**config.mk**
```make
export PLATFORM = asap7
export DESIGN_NAME = ip_output_packer
export DESIGN_NICKNAME = d
export VERILOG_FILES = /design/src/rtl/ip_output_packer_pkg.sv /design/src/rtl/packer_sync_fifo.sv /design/src/rtl/ip_output_packer.sv
export SDC_FILE = /design/constraint.sdc
export NUM_CORES = 1
export LEC_CHECK = 0
export ABC_AREA = 1
export BUFFER_PORTS_ARGS = -buffer_cell BUFx4_ASAP7_75t_R
export CELL_PAD_IN_SITES_DETAIL_PLACEMENT = 1
export CELL_PAD_IN_SITES_GLOBAL_PLACEMENT = 1
export CORE_MARGIN = 1.5
export CORE_UTILIZATION = 48
export CORNER = WC
export CTS_CLUSTER_SIZE = 12
export DETAILED_ROUTE_END_ITERATION = 6
export GPL_TIMING_DRIVEN = 0
export PLACE_DENSITY = 0.89
export SKIP_CTS_REPAIR_TIMING = 1
export SKIP_LAST_GASP = 1
export SLEW_MARGIN = 20
export SYNTH_ARGS = -nofsm -noshare
export SYNTH_HDL_FRONTEND = slang
export SYNTH_SLANG_ARGS = --single-unit
```
**constraint.sdc**
```tcl
# times in ps, capacitances in fF
create_clock -name clk -period 560 [get_ports clk]
set_input_delay 112 -clock clk [delete_from_list [all_inputs] [get_ports clk]]
set_output_delay 112 -clock clk [all_outputs]
set_load 2 [all_outputs]
```
**src/rtl/ip_output_packer_pkg.sv**
```systemverilog
// Shared types for the byte-to-halfword output packer.
// Optional PACKER_PARITY_EN adds per-entry byte parity to the FIFO entry.
package ip_output_packer_pkg;

    typedef enum logic {
        ST_EMPTY = 1'b0,
        ST_HALF  = 1'b1
    } asm_state_t;

    typedef struct packed {
        logic [15:0] data;
        logic        partial;
`ifdef PACKER_PARITY_EN
        logic [1:0]  parity;
`endif
    } pack_entry_t;

    function automatic pack_entry_t make_entry(input logic [15:0] data, input logic partial);
        pack_entry_t e;
        e         = '0;
        e.data    = data;
        e.partial = partial;
`ifdef PACKER_PARITY_EN
        e.parity  = {^data[15:8], ^data[7:0]};
`endif
        return e;
    endfunction

endpackage

```
**src/rtl/packer_sync_fifo.sv**
```systemverilog
// Registered-storage FIFO for packed words; head is read combinationally from
// storage, so a pushed word appears the cycle after its push.
module packer_sync_fifo
    import ip_output_packer_pkg::*;
#(
    parameter int FIFO_DEPTH = 4
) (
    input  logic                                 clk,
    input  logic                                 rst,
    input  logic                                 push,
    input  pack_entry_t                          push_entry,
    input  logic                                 pop_ready,
    output pack_entry_t                          head,
    output logic                                 head_valid,
    output logic                                 accept,
    output logic [$clog2(FIFO_DEPTH+1)-1:0]      level
);

    localparam int PTR_W = $clog2(FIFO_DEPTH);
    localparam int LVL_W = $clog2(FIFO_DEPTH + 1);

    if (FIFO_DEPTH < 2 || (FIFO_DEPTH & (FIFO_DEPTH - 1)) != 0) begin : g_bad_depth
        $error("packer_sync_fifo: FIFO_DEPTH must be a power of two >= 2");
    end

    pack_entry_t        mem [FIFO_DEPTH];
    logic [PTR_W-1:0]   wr_ptr;
    logic [PTR_W-1:0]   rd_ptr;
    logic               full;
    logic               pop;

    assign full       = (level == LVL_W'(FIFO_DEPTH));
    assign head_valid = (level != '0);
    assign head       = mem[rd_ptr];
    assign pop        = head_valid && pop_ready;
    // A full FIFO still takes a word when the head leaves in the same cycle.
    assign accept     = push && (!full || pop);

    always_ff @(posedge clk) begin
        if (rst) begin
            wr_ptr <= '0;
            rd_ptr <= '0;
            level  <= '0;
            for (int i = 0; i < FIFO_DEPTH; i++) mem[i] <= '0;
        end else begin
            if (accept) begin
                mem[wr_ptr] <= push_entry;
                wr_ptr      <= wr_ptr + 1'b1;
            end
            if (pop) rd_ptr <= rd_ptr + 1'b1;
            case ({accept, pop})
                2'b10:   level <= level + 1'b1;
                2'b01:   level <= level - 1'b1;
                default: level <= level;
            endcase
        end
    end

endmodule

```
**src/rtl/ip_output_packer.sv**
```systemverilog
// Packs an unthrottled byte stream into 16-bit words (first byte high) with a
// flush for odd bytes; drops words when full. PACKER_PARITY_EN adds out_parity.
module ip_output_packer
    import ip_output_packer_pkg::*;
#(
    parameter int         FIFO_DEPTH = 4,
    parameter logic [7:0] PAD_BYTE   = 8'h00
) (
    input  logic                              clk,
    input  logic                              rst,
    input  logic [7:0]                        in_data,
    input  logic                              in_valid,
    input  logic                              flush,
    output logic [15:0]                       out_data,
    output logic                              out_valid,
    input  logic                              out_ready,
    output logic                              out_partial,
    output logic                              overflow,
    output logic [7:0]                        drop_count,
    output logic [$clog2(FIFO_DEPTH+1)-1:0]   fifo_level
`ifdef PACKER_PARITY_EN
    ,
    output logic [1:0]                        out_parity
`endif
);

    asm_state_t  state, next_state;
    logic [7:0]  hold;
    logic        hold_load;
    logic        push;
    logic [15:0] push_data;
    logic        push_partial;
    logic        accept;
    pack_entry_t push_entry;
    pack_entry_t head;

    always_ff @(posedge clk) begin
        if (rst) state <= ST_EMPTY;
        else     state <= next_state;
    end

    always_comb begin
        next_state = state;
        case (state)
            ST_EMPTY: if (in_valid && !flush) next_state = ST_HALF;
            ST_HALF:  if (in_valid || flush)  next_state = ST_EMPTY;
            default:  next_state = ST_EMPTY;
        endcase
    end

    // A completed pair always wins over flush; flush alone only pads.
    always_comb begin
        push         = 1'b0;
        push_data    = '0;
        push_partial = 1'b0;
        hold_load    = 1'b0;
        case (state)
            ST_EMPTY: begin
                if (in_valid && flush) begin
                    push         = 1'b1;
                    push_data    = {in_data, PAD_BYTE};
                    push_partial = 1'b1;
                end else if (in_valid) begin
                    hold_load = 1'b1;
                end
            end
            ST_HALF: begin
                if (in_valid) begin
                    push      = 1'b1;
                    push_data = {hold, in_data};
                end else if (flush) begin
                    push         = 1'b1;
                    push_data    = {hold, PAD_BYTE};
                    push_partial = 1'b1;
                end
            end
            default: ;
        endcase
    end

    always_ff @(posedge clk) begin
        if (rst)            hold <= '0;
        else if (hold_load) hold <= in_data;
    end

    assign push_entry = make_entry(push_data, push_partial);

    packer_sync_fifo #(
        .FIFO_DEPTH (FIFO_DEPTH)
    ) u_fifo (
        .clk        (clk),
        .rst        (rst),
        .push       (push),
        .push_entry (push_entry),
        .pop_ready  (out_ready),
        .head       (head),
        .head_valid (out_valid),
        .accept     (accept),
        .level      (fifo_level)
    );

    always_ff @(posedge clk) begin
        if (rst) begin
            overflow   <= 1'b0;
            drop_count <= '0;
        end else if (push && !accept) begin
            overflow <= 1'b1;
            if (drop_count != 8'hFF) drop_count <= drop_count + 1'b1;
        end
    end

    assign out_data    = head.data;
    assign out_partial = head.partial;
`ifdef PACKER_PARITY_EN
    assign out_parity  = head.parity;
`endif

endmodule

```
==> results.md, run 1 <==
- Syn Inst Count: 560
- F_max: approximately 1800 MHz
- Pre-Repair DR Iteration Count: 2
- Global-route wire length before repair: between 2000 and 2500 µm
- Via count: about 4700
- Final setup TNS: 0 ps
- Yosys warns: 1
- WHS Path Cells: 2
- Port bufs: 40
- R2R depth: 9
- H-tree levels: 3
- Critical path's slowest cell: DFFHQNx1
- Vias per inst: between 6 and 7
- Worst Clk Skew: approximately 6.5 ps
- Flop2flop setup slack: about 86 ps
- CTS sink cnt: 95
- Worst-Skew Late Latency: 96 ps
- Slew Limit Headroom: 35.16%
- Core Region: 142.4 µm²
- Root buf cell: BUFx4
- FP Rows: 44
- Final core occ: roughly 55%
- Tot GR Track Use: between 7 and 8%
- Horiz. Die Dim: ~15 µm
- CP bufs+invs: 3
- Largest net degree at the start of global routing: 15
- Run status: finished clean
- # setup viols final: 0
- Worst-path fanout max: 10
- Number of nets with antenna violations after routing: 0
- Syn Nets: about 570
- Slowest stage delay, CP: approximately 110 ps
- CP required: roughly 450 ps
- Critical path data arrival time: between 400 and 500 ps
- CP delay by family, top: buffers and inverters
- Clock transition at path regs: just over 40 ps
- CTS tree: done
- Period utilization: between 90% and 100%
- Hold Path Class: in -> reg
- Number of cells on the critical path: 6
- ANT cells: 0
- Power Density: 4836 nW/µm²
- Period minus WS final: between 500 and 600 ps
- Die area: 226.2 µm²
- Clock Path Buffers: 2
- Syn Std Cell Area: between 60 and 70 µm²
- Crit. End Element: output port
- Grt total ovfl: 0
- # fillers: 1011
- IO Pins: between 40 and 50
- Synth cell types: 25
- FF-to-FF Start: u_fifo.level[0]$_SDFFE_PP0P_
- Layout cell share with drive strength beyond 1: a little under a quarter
- Slew Limit Fails: 0
- Register area share after synthesis: between 30% and 40%
- Hold Startpoint: rst
- Slew at the pin closest to its max-slew limit: around 210 ps
- DRC: 0
- Die Span Y: ~15 µm
- Peak supply drop: between 0.001 and 0.0015 V
- Gpl congestion: about 0.54
- CP dominant cell by count: AO21x1
- Yosys reg bits: between 90 and 100
- FF-to-FF End: u_fifo.mem[1][10]$_SDFFCE_PN0P_
- Worst path cell trace: BUFx2 > BUFx3 > AO21x1 > AO21x1 > NAND2x1 > BUFx4
- Synthesis-to-finish area growth: 13.05%
- Routed WL: ~1400 µm
- Critical path startpoint category: register
- Final #Nets: between 600 and 700
- Detailed Route Iter0 Violations: 52
- DP HPWL: between 1000 and 1500 µm
- Vias in the first global route: 4700
- Avg Inst Size Synth: around 0.12 µm²
- Max-cap violation count: 0
- Num CTS Buffers: 9
- Leak pwr: 1.044 µW
- WS Path Type: reg -> out
- Initial core utilization: between 40% and 50%
- DR WL/cell: 2.030 µm
- Final hold vios: 0
==> routing by layer <==
layer / vias to the layer above / routed length (µm) / track usage (%)
M1: 1901 / - / -
M5: 0 / 29 / 2.371
M3: 154 / 745 / 17.41
M2: 2578 / 567 / 16.38
M4: 28 / 94 / 2.374
M7: - / 0 / 0
M6: 0 / 0 / 0
==> layout by cell type, fill, tap and decap left out, drive strengths merged, types with 2 or more instances in the layout <==
cell type,n
AND2,15
AND3,4
AO21,84
AOI21,14
BUF,92
DFFHQN,95
INV,64
NAND2,101
NAND3,2
NOR2,53
OA21,9
OA211,8
OAI21,60
OAI22,6
OR4,2
XOR2,7
==> power by group <==
group	total, µW	switching [µW]	internal [µW]
sequential	169	4.01	165
combinational	108	57.9	49.5
clock	103	50.9	52.4
total	380	113	267
==> stage by stage <==
| step | power, µW | hold WS [ps] | instance area, µm² | std cells | worst slack [ps] |
|---|---|---|---|---|---|
| 5_1_grt | 391.7 | 50.85 | 78.67 | 707 | -0.7694 |
| 3_5_place_dp | 282.6 | 76.67 | 76.24 | 688 | 48.64 |
| 3_3_place_gp | 280.8 | 75.64 | 76.24 | 688 | 55.36 |
| 6_report | 380.4 | 55.30 | 78.67 | 707 | 18.37 |
| 4_1_cts | 380.0 | 51.71 | 78.28 | 704 | -41.35 |
| 2_1_floorplan | 250.6 | 73.97 | 69.59 | 560 | 113.9 |
==> flip-flops by register name (all words and copies together) (netlist names), named ones only <==
| register | cells |
|---|---|
| u_fifo.mem | 68 |
| u_fifo.rd_ptr | 2 |
| state | 1 |
| drop_count | 8 |
| hold | 8 |
| overflow | 1 |
| u_fifo.level | 3 |
| u_fifo.wr_ptr | 2 |
==> cells in the mapped netlist <==
library cell / n / area (µm²)
NOR2x1: 53 / 4.636
AO21x1: 84 / 7.348
NAND3x1: 2 / 0.3208
NOR3x1: 1 / 0.1604
OA21x2: 9 / 0.9185
DFFHQNx1: 95 / 27.70
NAND2x2: 5 / 0.7290
OR3x1: 1 / 0.08748
BUFx3: 4 / 0.3499
INVx2: 4 / 0.2333
OR4x1: 2 / 0.2041
AND2x2: 15 / 1.312
BUFx6f: 3 / 0.4374
BUFx2: 23 / 1.677
BUFx4f: 3 / 0.3499
AND3x1: 4 / 0.3499
OA211x2: 8 / 0.9331
INVx3: 1 / 0.07290
OAI22x1: 6 / 0.8748
XOR2x2: 7 / 1.123
AOI21x1: 14 / 1.633
INVx1: 59 / 2.581
XNOR2x2: 1 / 0.1604
OAI21x1: 60 / 6.998
NAND2x1: 96 / 8.398
==> worst register-to-register path, stage by stage, from the launching register on <==
cell      delay (ps)
DFFHQNx1          80
BUFx3             38
AND2x2            47
NAND2x1           32
NAND2x2           42
INVx3             27
AOI21x1           76
INVx2             39
BUFx6f            44
OAI22x1           24
==> kinds of logic after synthesis <==
logic type / after synthesis / synth area share (%)
simple gates: 179 / 23.28
buf+inv: 97 / 8.192
compound gates: 181 / 26.88
flops: 95 / 39.81
xor+xnor: 8 / 1.844
==> final cells by class <==
class	instances	area (µm²)	share of cell area, %
Buffer	33	2.945	3.744
Clock buffer	16	2.041	2.595
Inverter	64	2.931	3.725
Multi-Input combinational cell	368	36.19	46.00
Sequential cell	95	27.70	35.21
Tap cell	88	2.566	3.262
Timing Repair Buffer	43	4.301	5.467
==> worst max-delay path by stage <==
stage / start / end / slack (ps)
global placement: flush / u_fifo.mem[1][10]$_SDFFCE_PN0P_ / 55
finish: register / out_data[7] / 18
global route: register / out_data[7] / -0.8
CTS: register / out_data[7] / -41
floorplan: in_valid / u_fifo.mem[2][10]$_SDFFCE_PN0P_ / 114
detailed placement: flush / u_fifo.mem[1][0]$_SDFFCE_PN0P_ / 49
Power figures use the tool's default switching activity.
==> run 2: changes to the inputs <==
--- a/config.mk
+++ b/config.mk
@@ -6,16 +6,17 @@
 export NUM_CORES = 1
 export LEC_CHECK = 0
 export ABC_AREA = 1
-export BUFFER_PORTS_ARGS = -buffer_cell BUFx4_ASAP7_75t_R
+export CAP_MARGIN = 20
 export CELL_PAD_IN_SITES_DETAIL_PLACEMENT = 1
 export CELL_PAD_IN_SITES_GLOBAL_PLACEMENT = 1
 export CORE_MARGIN = 1.5
-export CORE_UTILIZATION = 48
+export CORE_UTILIZATION = 50
 export CORNER = WC
 export CTS_CLUSTER_SIZE = 12
 export DETAILED_ROUTE_END_ITERATION = 6
+export DONT_BUFFER_PORTS = 1
 export GPL_TIMING_DRIVEN = 0
-export PLACE_DENSITY = 0.89
+export PLACE_DENSITY = 0.88
 export SKIP_CTS_REPAIR_TIMING = 1
 export SKIP_LAST_GASP = 1
 export SLEW_MARGIN = 20
==> results.md, run 2 (synthesis results as in run 1) <==
- F_max: 1879 MHz (+1.7%)
- CTS sink cnt: 95 (unchanged)
- Die area: 219.0 µm² (-3.2%)
- Non-Filler Instances: 664 (-6.1%)
- Placed insts: 646 (-6.1%)
- DRC: 0 (unchanged)
- Clock Path Buffers: 2 (unchanged)
- Port bufs: 0 (-100%)
- Final hold vios: 0 (unchanged)
- Slew at the pin closest to its max-slew limit: 199.3 ps (-8.215 ps)
- Detailed Route Iter0 Violations: 70 (+35%)
- Worst-Skew Late Latency: 97 ps (about the same)
- Global-route wire length before repair: 2219 µm (-3.9%)
- Hold Path Class: in -> reg
- # fillers: 965 (-4.5%)
- Pre-Repair DR Iteration Count: 3 (+1)
- Max FFs per register: 68 (unchanged)
- Critical path's slowest cell: DFFHQNx1
- CP dominant cell by count: AO21x1
- Gpl congestion: 0.5530 (+2.3%)
- Number of nets with antenna violations after routing: 0 (unchanged)
- Horiz. Die Dim: 14.80 µm (-1.6%)
- CTS tree: done
- Slew Limit Headroom: 37.73% (+2.6 points)
- Synthesis-to-finish area growth: 6.454%
- FF-to-FF Start: u_fifo.level[0]$_SDFFE_PP0P_
- WS Path Type: reg -> out
- H-tree levels: 3 (unchanged)
- Worst path cell trace: BUFx2 > INVx3 > BUFx3 > AO21x1 > AO21x1 > NAND2x1
- CP required: 448 ps (about the same)
- Power Density: 4715 nW/µm² (-2.5%)
- Max-cap violation count: 0 (unchanged)
- Leak pwr: 0.9104 µW (-13%)
- Peak supply drop: 0.001715 V (+38%)
- IO Pins: 43 (unchanged)
- CP bufs+invs: 3 (unchanged)
- M3 routed WL: 683 µm (-8.3%)
- Layout cell share with drive strength beyond 1: 17.82% (-5.4 points)
- DR WL/cell: 2.110 µm (+4.0%)
- Routed WL: 1401 µm (-2.4%)
- Period utilization: 95.06% (-1.7 points)
- Worst-path fanout max: 10 (unchanged)
- Final setup TNS: 0 ps (unchanged)
- Core Region: 136.7 µm² (-4.0%)
- CP delay by family, top: buffers and inverters
- Die Span Y: 14.80 µm (-1.6%)
- Clock transition at path regs: 41 ps (about the same)
- Worst Clk Skew: 7.455 ps (+0.9771 ps)
- Routed M4 length: 114 µm (+21%)
- Slowest stage delay, CP: 80 ps (-27 ps)
- Num CTS Buffers: 9 (unchanged)
- Final #Nets: 586 (-6.5%)
- Run status: finished clean
- ANT cells: 0 (unchanged)
- Critical path data arrival time: 420 ps (-9 ps)
- # setup viols final: 0 (unchanged)
- Root buf cell: BUFx4
- Grt total ovfl: 0 (unchanged)
- Critical path startpoint category: register
- DP HPWL: 1065 µm (-3.0%)
- Hold Startpoint: flush
- Slew Limit Fails: 0 (unchanged)
- Vias in the first global route: 4435 (-5.6%)
- Period minus WS final: 532.3 ps (-9.315 ps)
- Most common cell after layout, fill and taps aside: NAND2x1
- Vias per inst: 6.851 (+3.9%)
- Initial core utilization: 50.92% (+2.1 points)
- Largest reg by FF count: u_fifo.mem
- Largest regs: u_fifo.mem (68), drop_count (8), hold (8)
- RSZ-0062 raised after global routing: no
- Tot GR Track Use: 8.174% (+0.18 points)
- WL M2: 555 µm (-2.1%)
- Crit. End Element: output port
- Via count: 4549 (-2.4%)
- Commonest cells after routing, fill and taps aside: NAND2x1, DFFHQNx1, AO21x1, OAI21x1, INVx1
- FP Rows: 43 (-2.3%)
- Largest net degree at the start of global routing: 15 (unchanged)
==> run 2: worst paths after layout <==
path / cells past startpoint / to / slack (ps)
hold reg to reg: 1 / u_fifo.mem[2][2]$_SDFFCE_PN0P_ / 75
setup reg to reg: 9 / u_fifo.mem[2][6]$_SDFFCE_PN0P_ / 86
hold / removal: 2 / state$_SDFF_PP0_ / 26
setup / recovery: 6 / out_data[13] / 28
==> run 2: stage by stage <==
step                setup slack, ps  total power [µW]  instance area, µm²  hold WS [ps]  utilization (%)
floorplan                     113.9             250.6               69.59         73.97                -
global placement              68.63             262.0               72.10         75.68            52.75
detailed placement            64.47             263.5               72.10         76.49            52.75
CTS                          -12.18             350.4               73.88         23.11            54.05
global route                  5.813             359.8               74.08         19.20            54.20
finish                        27.69             349.3               74.08         26.18            54.20
==> run 2: area by class of cell <==
type | count | area, µm² | area share, %
buffer | 33 | 2.829 | 3.818
clock buffer | 15 | 1.706 | 2.303
clock inverter | 1 | 0.07290 | 0.09841
inverter | 64 | 2.931 | 3.956
multi-input combinational | 368 | 36.19 | 48.85
sequential | 95 | 27.70 | 37.39
tap | 86 | 2.508 | 3.385
timing repair buffer | 2 | 0.1458 | 0.1968
==> run 2: where the power goes <==
group / internal, µW / switching [µW]
Clock: 41.7 / 50.9
Combinational: 32.9 / 54.2
Sequential: 165 / 4.10
==> run 2: metal layers <==
| layer | GRT usage, % | vias to the layer above | part of all wire (%) |
|---|---|---|---|
| M7 | 0 | - | 0 |
| M6 | 0 | 0 | 0 |
| M5 | 2.690 | 0 | 3.3 |
| M4 | 2.554 | 38 | 8.1 |
| M3 | 16.26 | 213 | 49 |
| M2 | 18.31 | 2479 | 40 |
| M1 | - | 1819 | - |
==> run 3: changes to the inputs <==
--- a/config.mk
+++ b/config.mk
@@ -22,4 +22,6 @@
 export SLEW_MARGIN = 20
 export SYNTH_ARGS = -nofsm -noshare
 export SYNTH_HDL_FRONTEND = slang
+export SYNTH_HIERARCHICAL = 1
+export SYNTH_MINIMUM_KEEP_SIZE = 0
 export SYNTH_SLANG_ARGS = --single-unit
==> results.md, run 3 <==
- Critical path startpoint category: register
- R2R depth: 9 (unchanged)
- Gpl congestion: 0.5324 (-3.7%)
- RSZ-0062 raised after global routing: no
- Horiz. Die Dim: 14.81 µm (about the same)
- Worst-path fanout max: 10 (unchanged)
- Power Density: 5905 nW/µm² (+25%)
- Synthesis-to-finish area growth: 8.008%
- Final core occ: 55.11% (+0.91 points)
- Die area: 219.3 µm² (+0.16%)
- H-tree levels: 3 (unchanged)
- Vias per inst: 6.974 (+1.8%)
- Synth Flop Type: DFFHQNx1
- IO Pins: 43 (unchanged)
- Hold Path Class: in -> reg
- WS Path Type: reg -> out
- Routed WL: 1408 µm (+0.50%)
- Critical path data arrival time: 421 ps (about the same)
- Global-route wire length before repair: 2234 µm (+0.68%)
- Yosys top cell by area: DFFHQNx1
- FF-to-FF Start: state$_SDFF_PP0_
- Worst-Skew Late Latency: 97 ps (about the same)
- # setup viols final: 0 (unchanged)
- Most common cell after layout, fill and taps aside: DFFHQNx1
- Worst Clk Skew: 7.508 ps (+0.05315 ps)
- Largest reg by FF count: u_fifo/mem
- Num CTS Buffers: 9 (unchanged)
- Final hold vios: 0 (unchanged)
- Max-cap violation count: 0 (unchanged)
- DP HPWL: 1055 µm (-0.90%)
- CTS sink cnt: 95 (unchanged)
- DRC: 0 (unchanged)
- Layout cell share with drive strength beyond 1: 16.28% (-1.5 points)
- Number of nets with antenna violations after routing: 0 (unchanged)
- Final #Nets: 573 (-2.2%)
- Period utilization: 95.23% (+0.18 points)
- Most numerous cell in the Yosys netlist: DFFHQNx1
- CTS tree: done
- DP Area: 72.24 µm² (+0.20%)
- Max FFs per register: 68 (unchanged)
- Synth cell types: 26 (+4.0%)
- Clock transition at path regs: 44 ps (+2 ps)
- Register area share after synthesis: 39.72% (-0.083 points)
- Vias in the first global route: 4543 (+2.4%)
- Run status: finished clean
- Port bufs: 0 (unchanged)
- Syn Nets: 561 (-2.1%)
- Largest regs: u_fifo/mem (68), drop_count (8), hold (8)
- DR WL/cell: 2.163 µm (+2.5%)
- Avg Inst Size Synth: 0.1273 µm² (+2.4%)
- Slew Limit Fails: 0 (unchanged)
- Commonest cells after routing, fill and taps aside: DFFHQNx1, INVx1, AO21x1, NAND2x1, OAI21x1
- Hold Startpoint: in_data[3]
- Cell area after layout: 75.32 µm² (+1.7%)
- Root buf cell: BUFx4
- Area of the multi-input gates: 34.25 µm² (-5.4%)
- F_max: 1875 MHz (-0.19%)
- Syn Std Cell Area: 69.74 µm² (+0.21%)
- Detailed Route Iter0 Violations: 74 (+5.7%)
- FP Rows: 43 (unchanged)
- Initial core utilization: 51.02% (+0.11 points)
- Yosys reg bits: 95 (unchanged)
- Largest net degree at the start of global routing: 16 (+1)
- Tot GR Track Use: 8.122% (-0.052 points)
- Via count: 4540 (-0.20%)
- Top cells by area, synth: DFFHQNx1, OAI21x1, AO21x1
- FFs w/ async S/R, synth: 0% (unchanged)
- ANT cells: 0 (unchanged)
- Syn Inst Count: 548 (-2.1%)
- Pre-Repair DR Iteration Count: 4 (+1)
- WHS Path Cells: 2 (unchanged)
- Synth top area share: 39.72% (-0.083 points)
- Peak supply drop: 0.002259 V (+32%)
- Grt total ovfl: 0 (unchanged)
- Slew Limit Headroom: 48.93% (+11 points)
- Die Span Y: 14.81 µm (about the same)
- CP required: 448 ps (about the same)
- Final setup TNS: 0 ps (unchanged)
- Leak pwr: 0.9164 µW (+0.66%)
- Period minus WS final: 533.3 ps (+1.000 ps)
- Storage cell area: 27.70 µm² (unchanged)
- Yosys warns: 33 (+32)
- Slew at the pin closest to its max-slew limit: 163.4 ps (-35.87 ps)
- # fillers: 965 (unchanged)
- Core Region: 136.7 µm² (unchanged)
- Crit. End Element: output port
- Clock Path Buffers: 2 (unchanged)
- Synth cell count leaders: DFFHQNx1, INVx1, AO21x1
==> run 3: final timing paths <==
check,to,slack (ps)
setup reg to reg,u_fifo/mem[1][10]$_SDFFCE_PN0P_,79
hold reg to reg,u_fifo/mem[2][10]$_SDFFCE_PN0P_,75
setup / recovery,out_data[5],27
hold / removal,hold[3]$_SDFFE_PP0P_,15
==> run 3: report_power, final <==
group	switching [µW]	internal, µW	total [µW]
Sequential	5.91	169	175
Clock	54.1	85.0	139
Combinational	79.4	50.8	131
Total	139	304	445
==> run 3: layout make-up <==
class | count | share of cell area, %
multi-input cells | 323 | 45.47
repair buffers | 1 | 0.09679
inverters | 90 | 5.459
well taps | 86 | 3.329
clock buffers | 16 | 3.949
flip-flops and latches | 95 | 36.78
plain buffers | 40 | 4.917
==> run 3: worst max-delay path, stage by stage (launching register included) <==
cell and delay [ps]:
DFFHQNx1 79, BUFx2 51, INVx2 37, BUFx3 50, AO21x1 38, AO21x1 36, NAND2x1 33
==> run 3: metal layers <==
metal	GRT usage [%]	routed length (µm)	vias up
M1	-	-	1811
M2	16.52	521	2482
M3	17.37	710	192
M4	2.945	127	55
M5	2.564	49	0
M6	0	0	0
M7	0	0	-
==> run 3: kinds of logic after synthesis <==
| logic type | after synthesis | synth area share [%] |
|---|---|---|
| AOI/OAI and AO/OA | 201 | 31.90 |
| xor gates and xnor gates | 8 | 1.840 |
| buffers and inverters | 130 | 11.16 |
| DFF | 95 | 39.72 |
| and+or+nand+nor | 114 | 15.37 |
==> run 3: stage by stage <==
| step | setup slack, ps | instances | hold slack [ps] | total power [µW] |
|---|---|---|---|---|
| final | 26.69 | 651 | 15.28 | 444.8 |
| after global routing | 7.136 | 651 | 8.946 | 457.5 |
| after floorplan | 81.57 | 548 | 73.54 | 295.5 |
| after CTS | -9.328 | 650 | 11.35 | 446.5 |
| after detailed placement | 38.23 | 634 | 76.00 | 312.9 |
| after global placement | 42.41 | 634 | 75.25 | 310.0 |
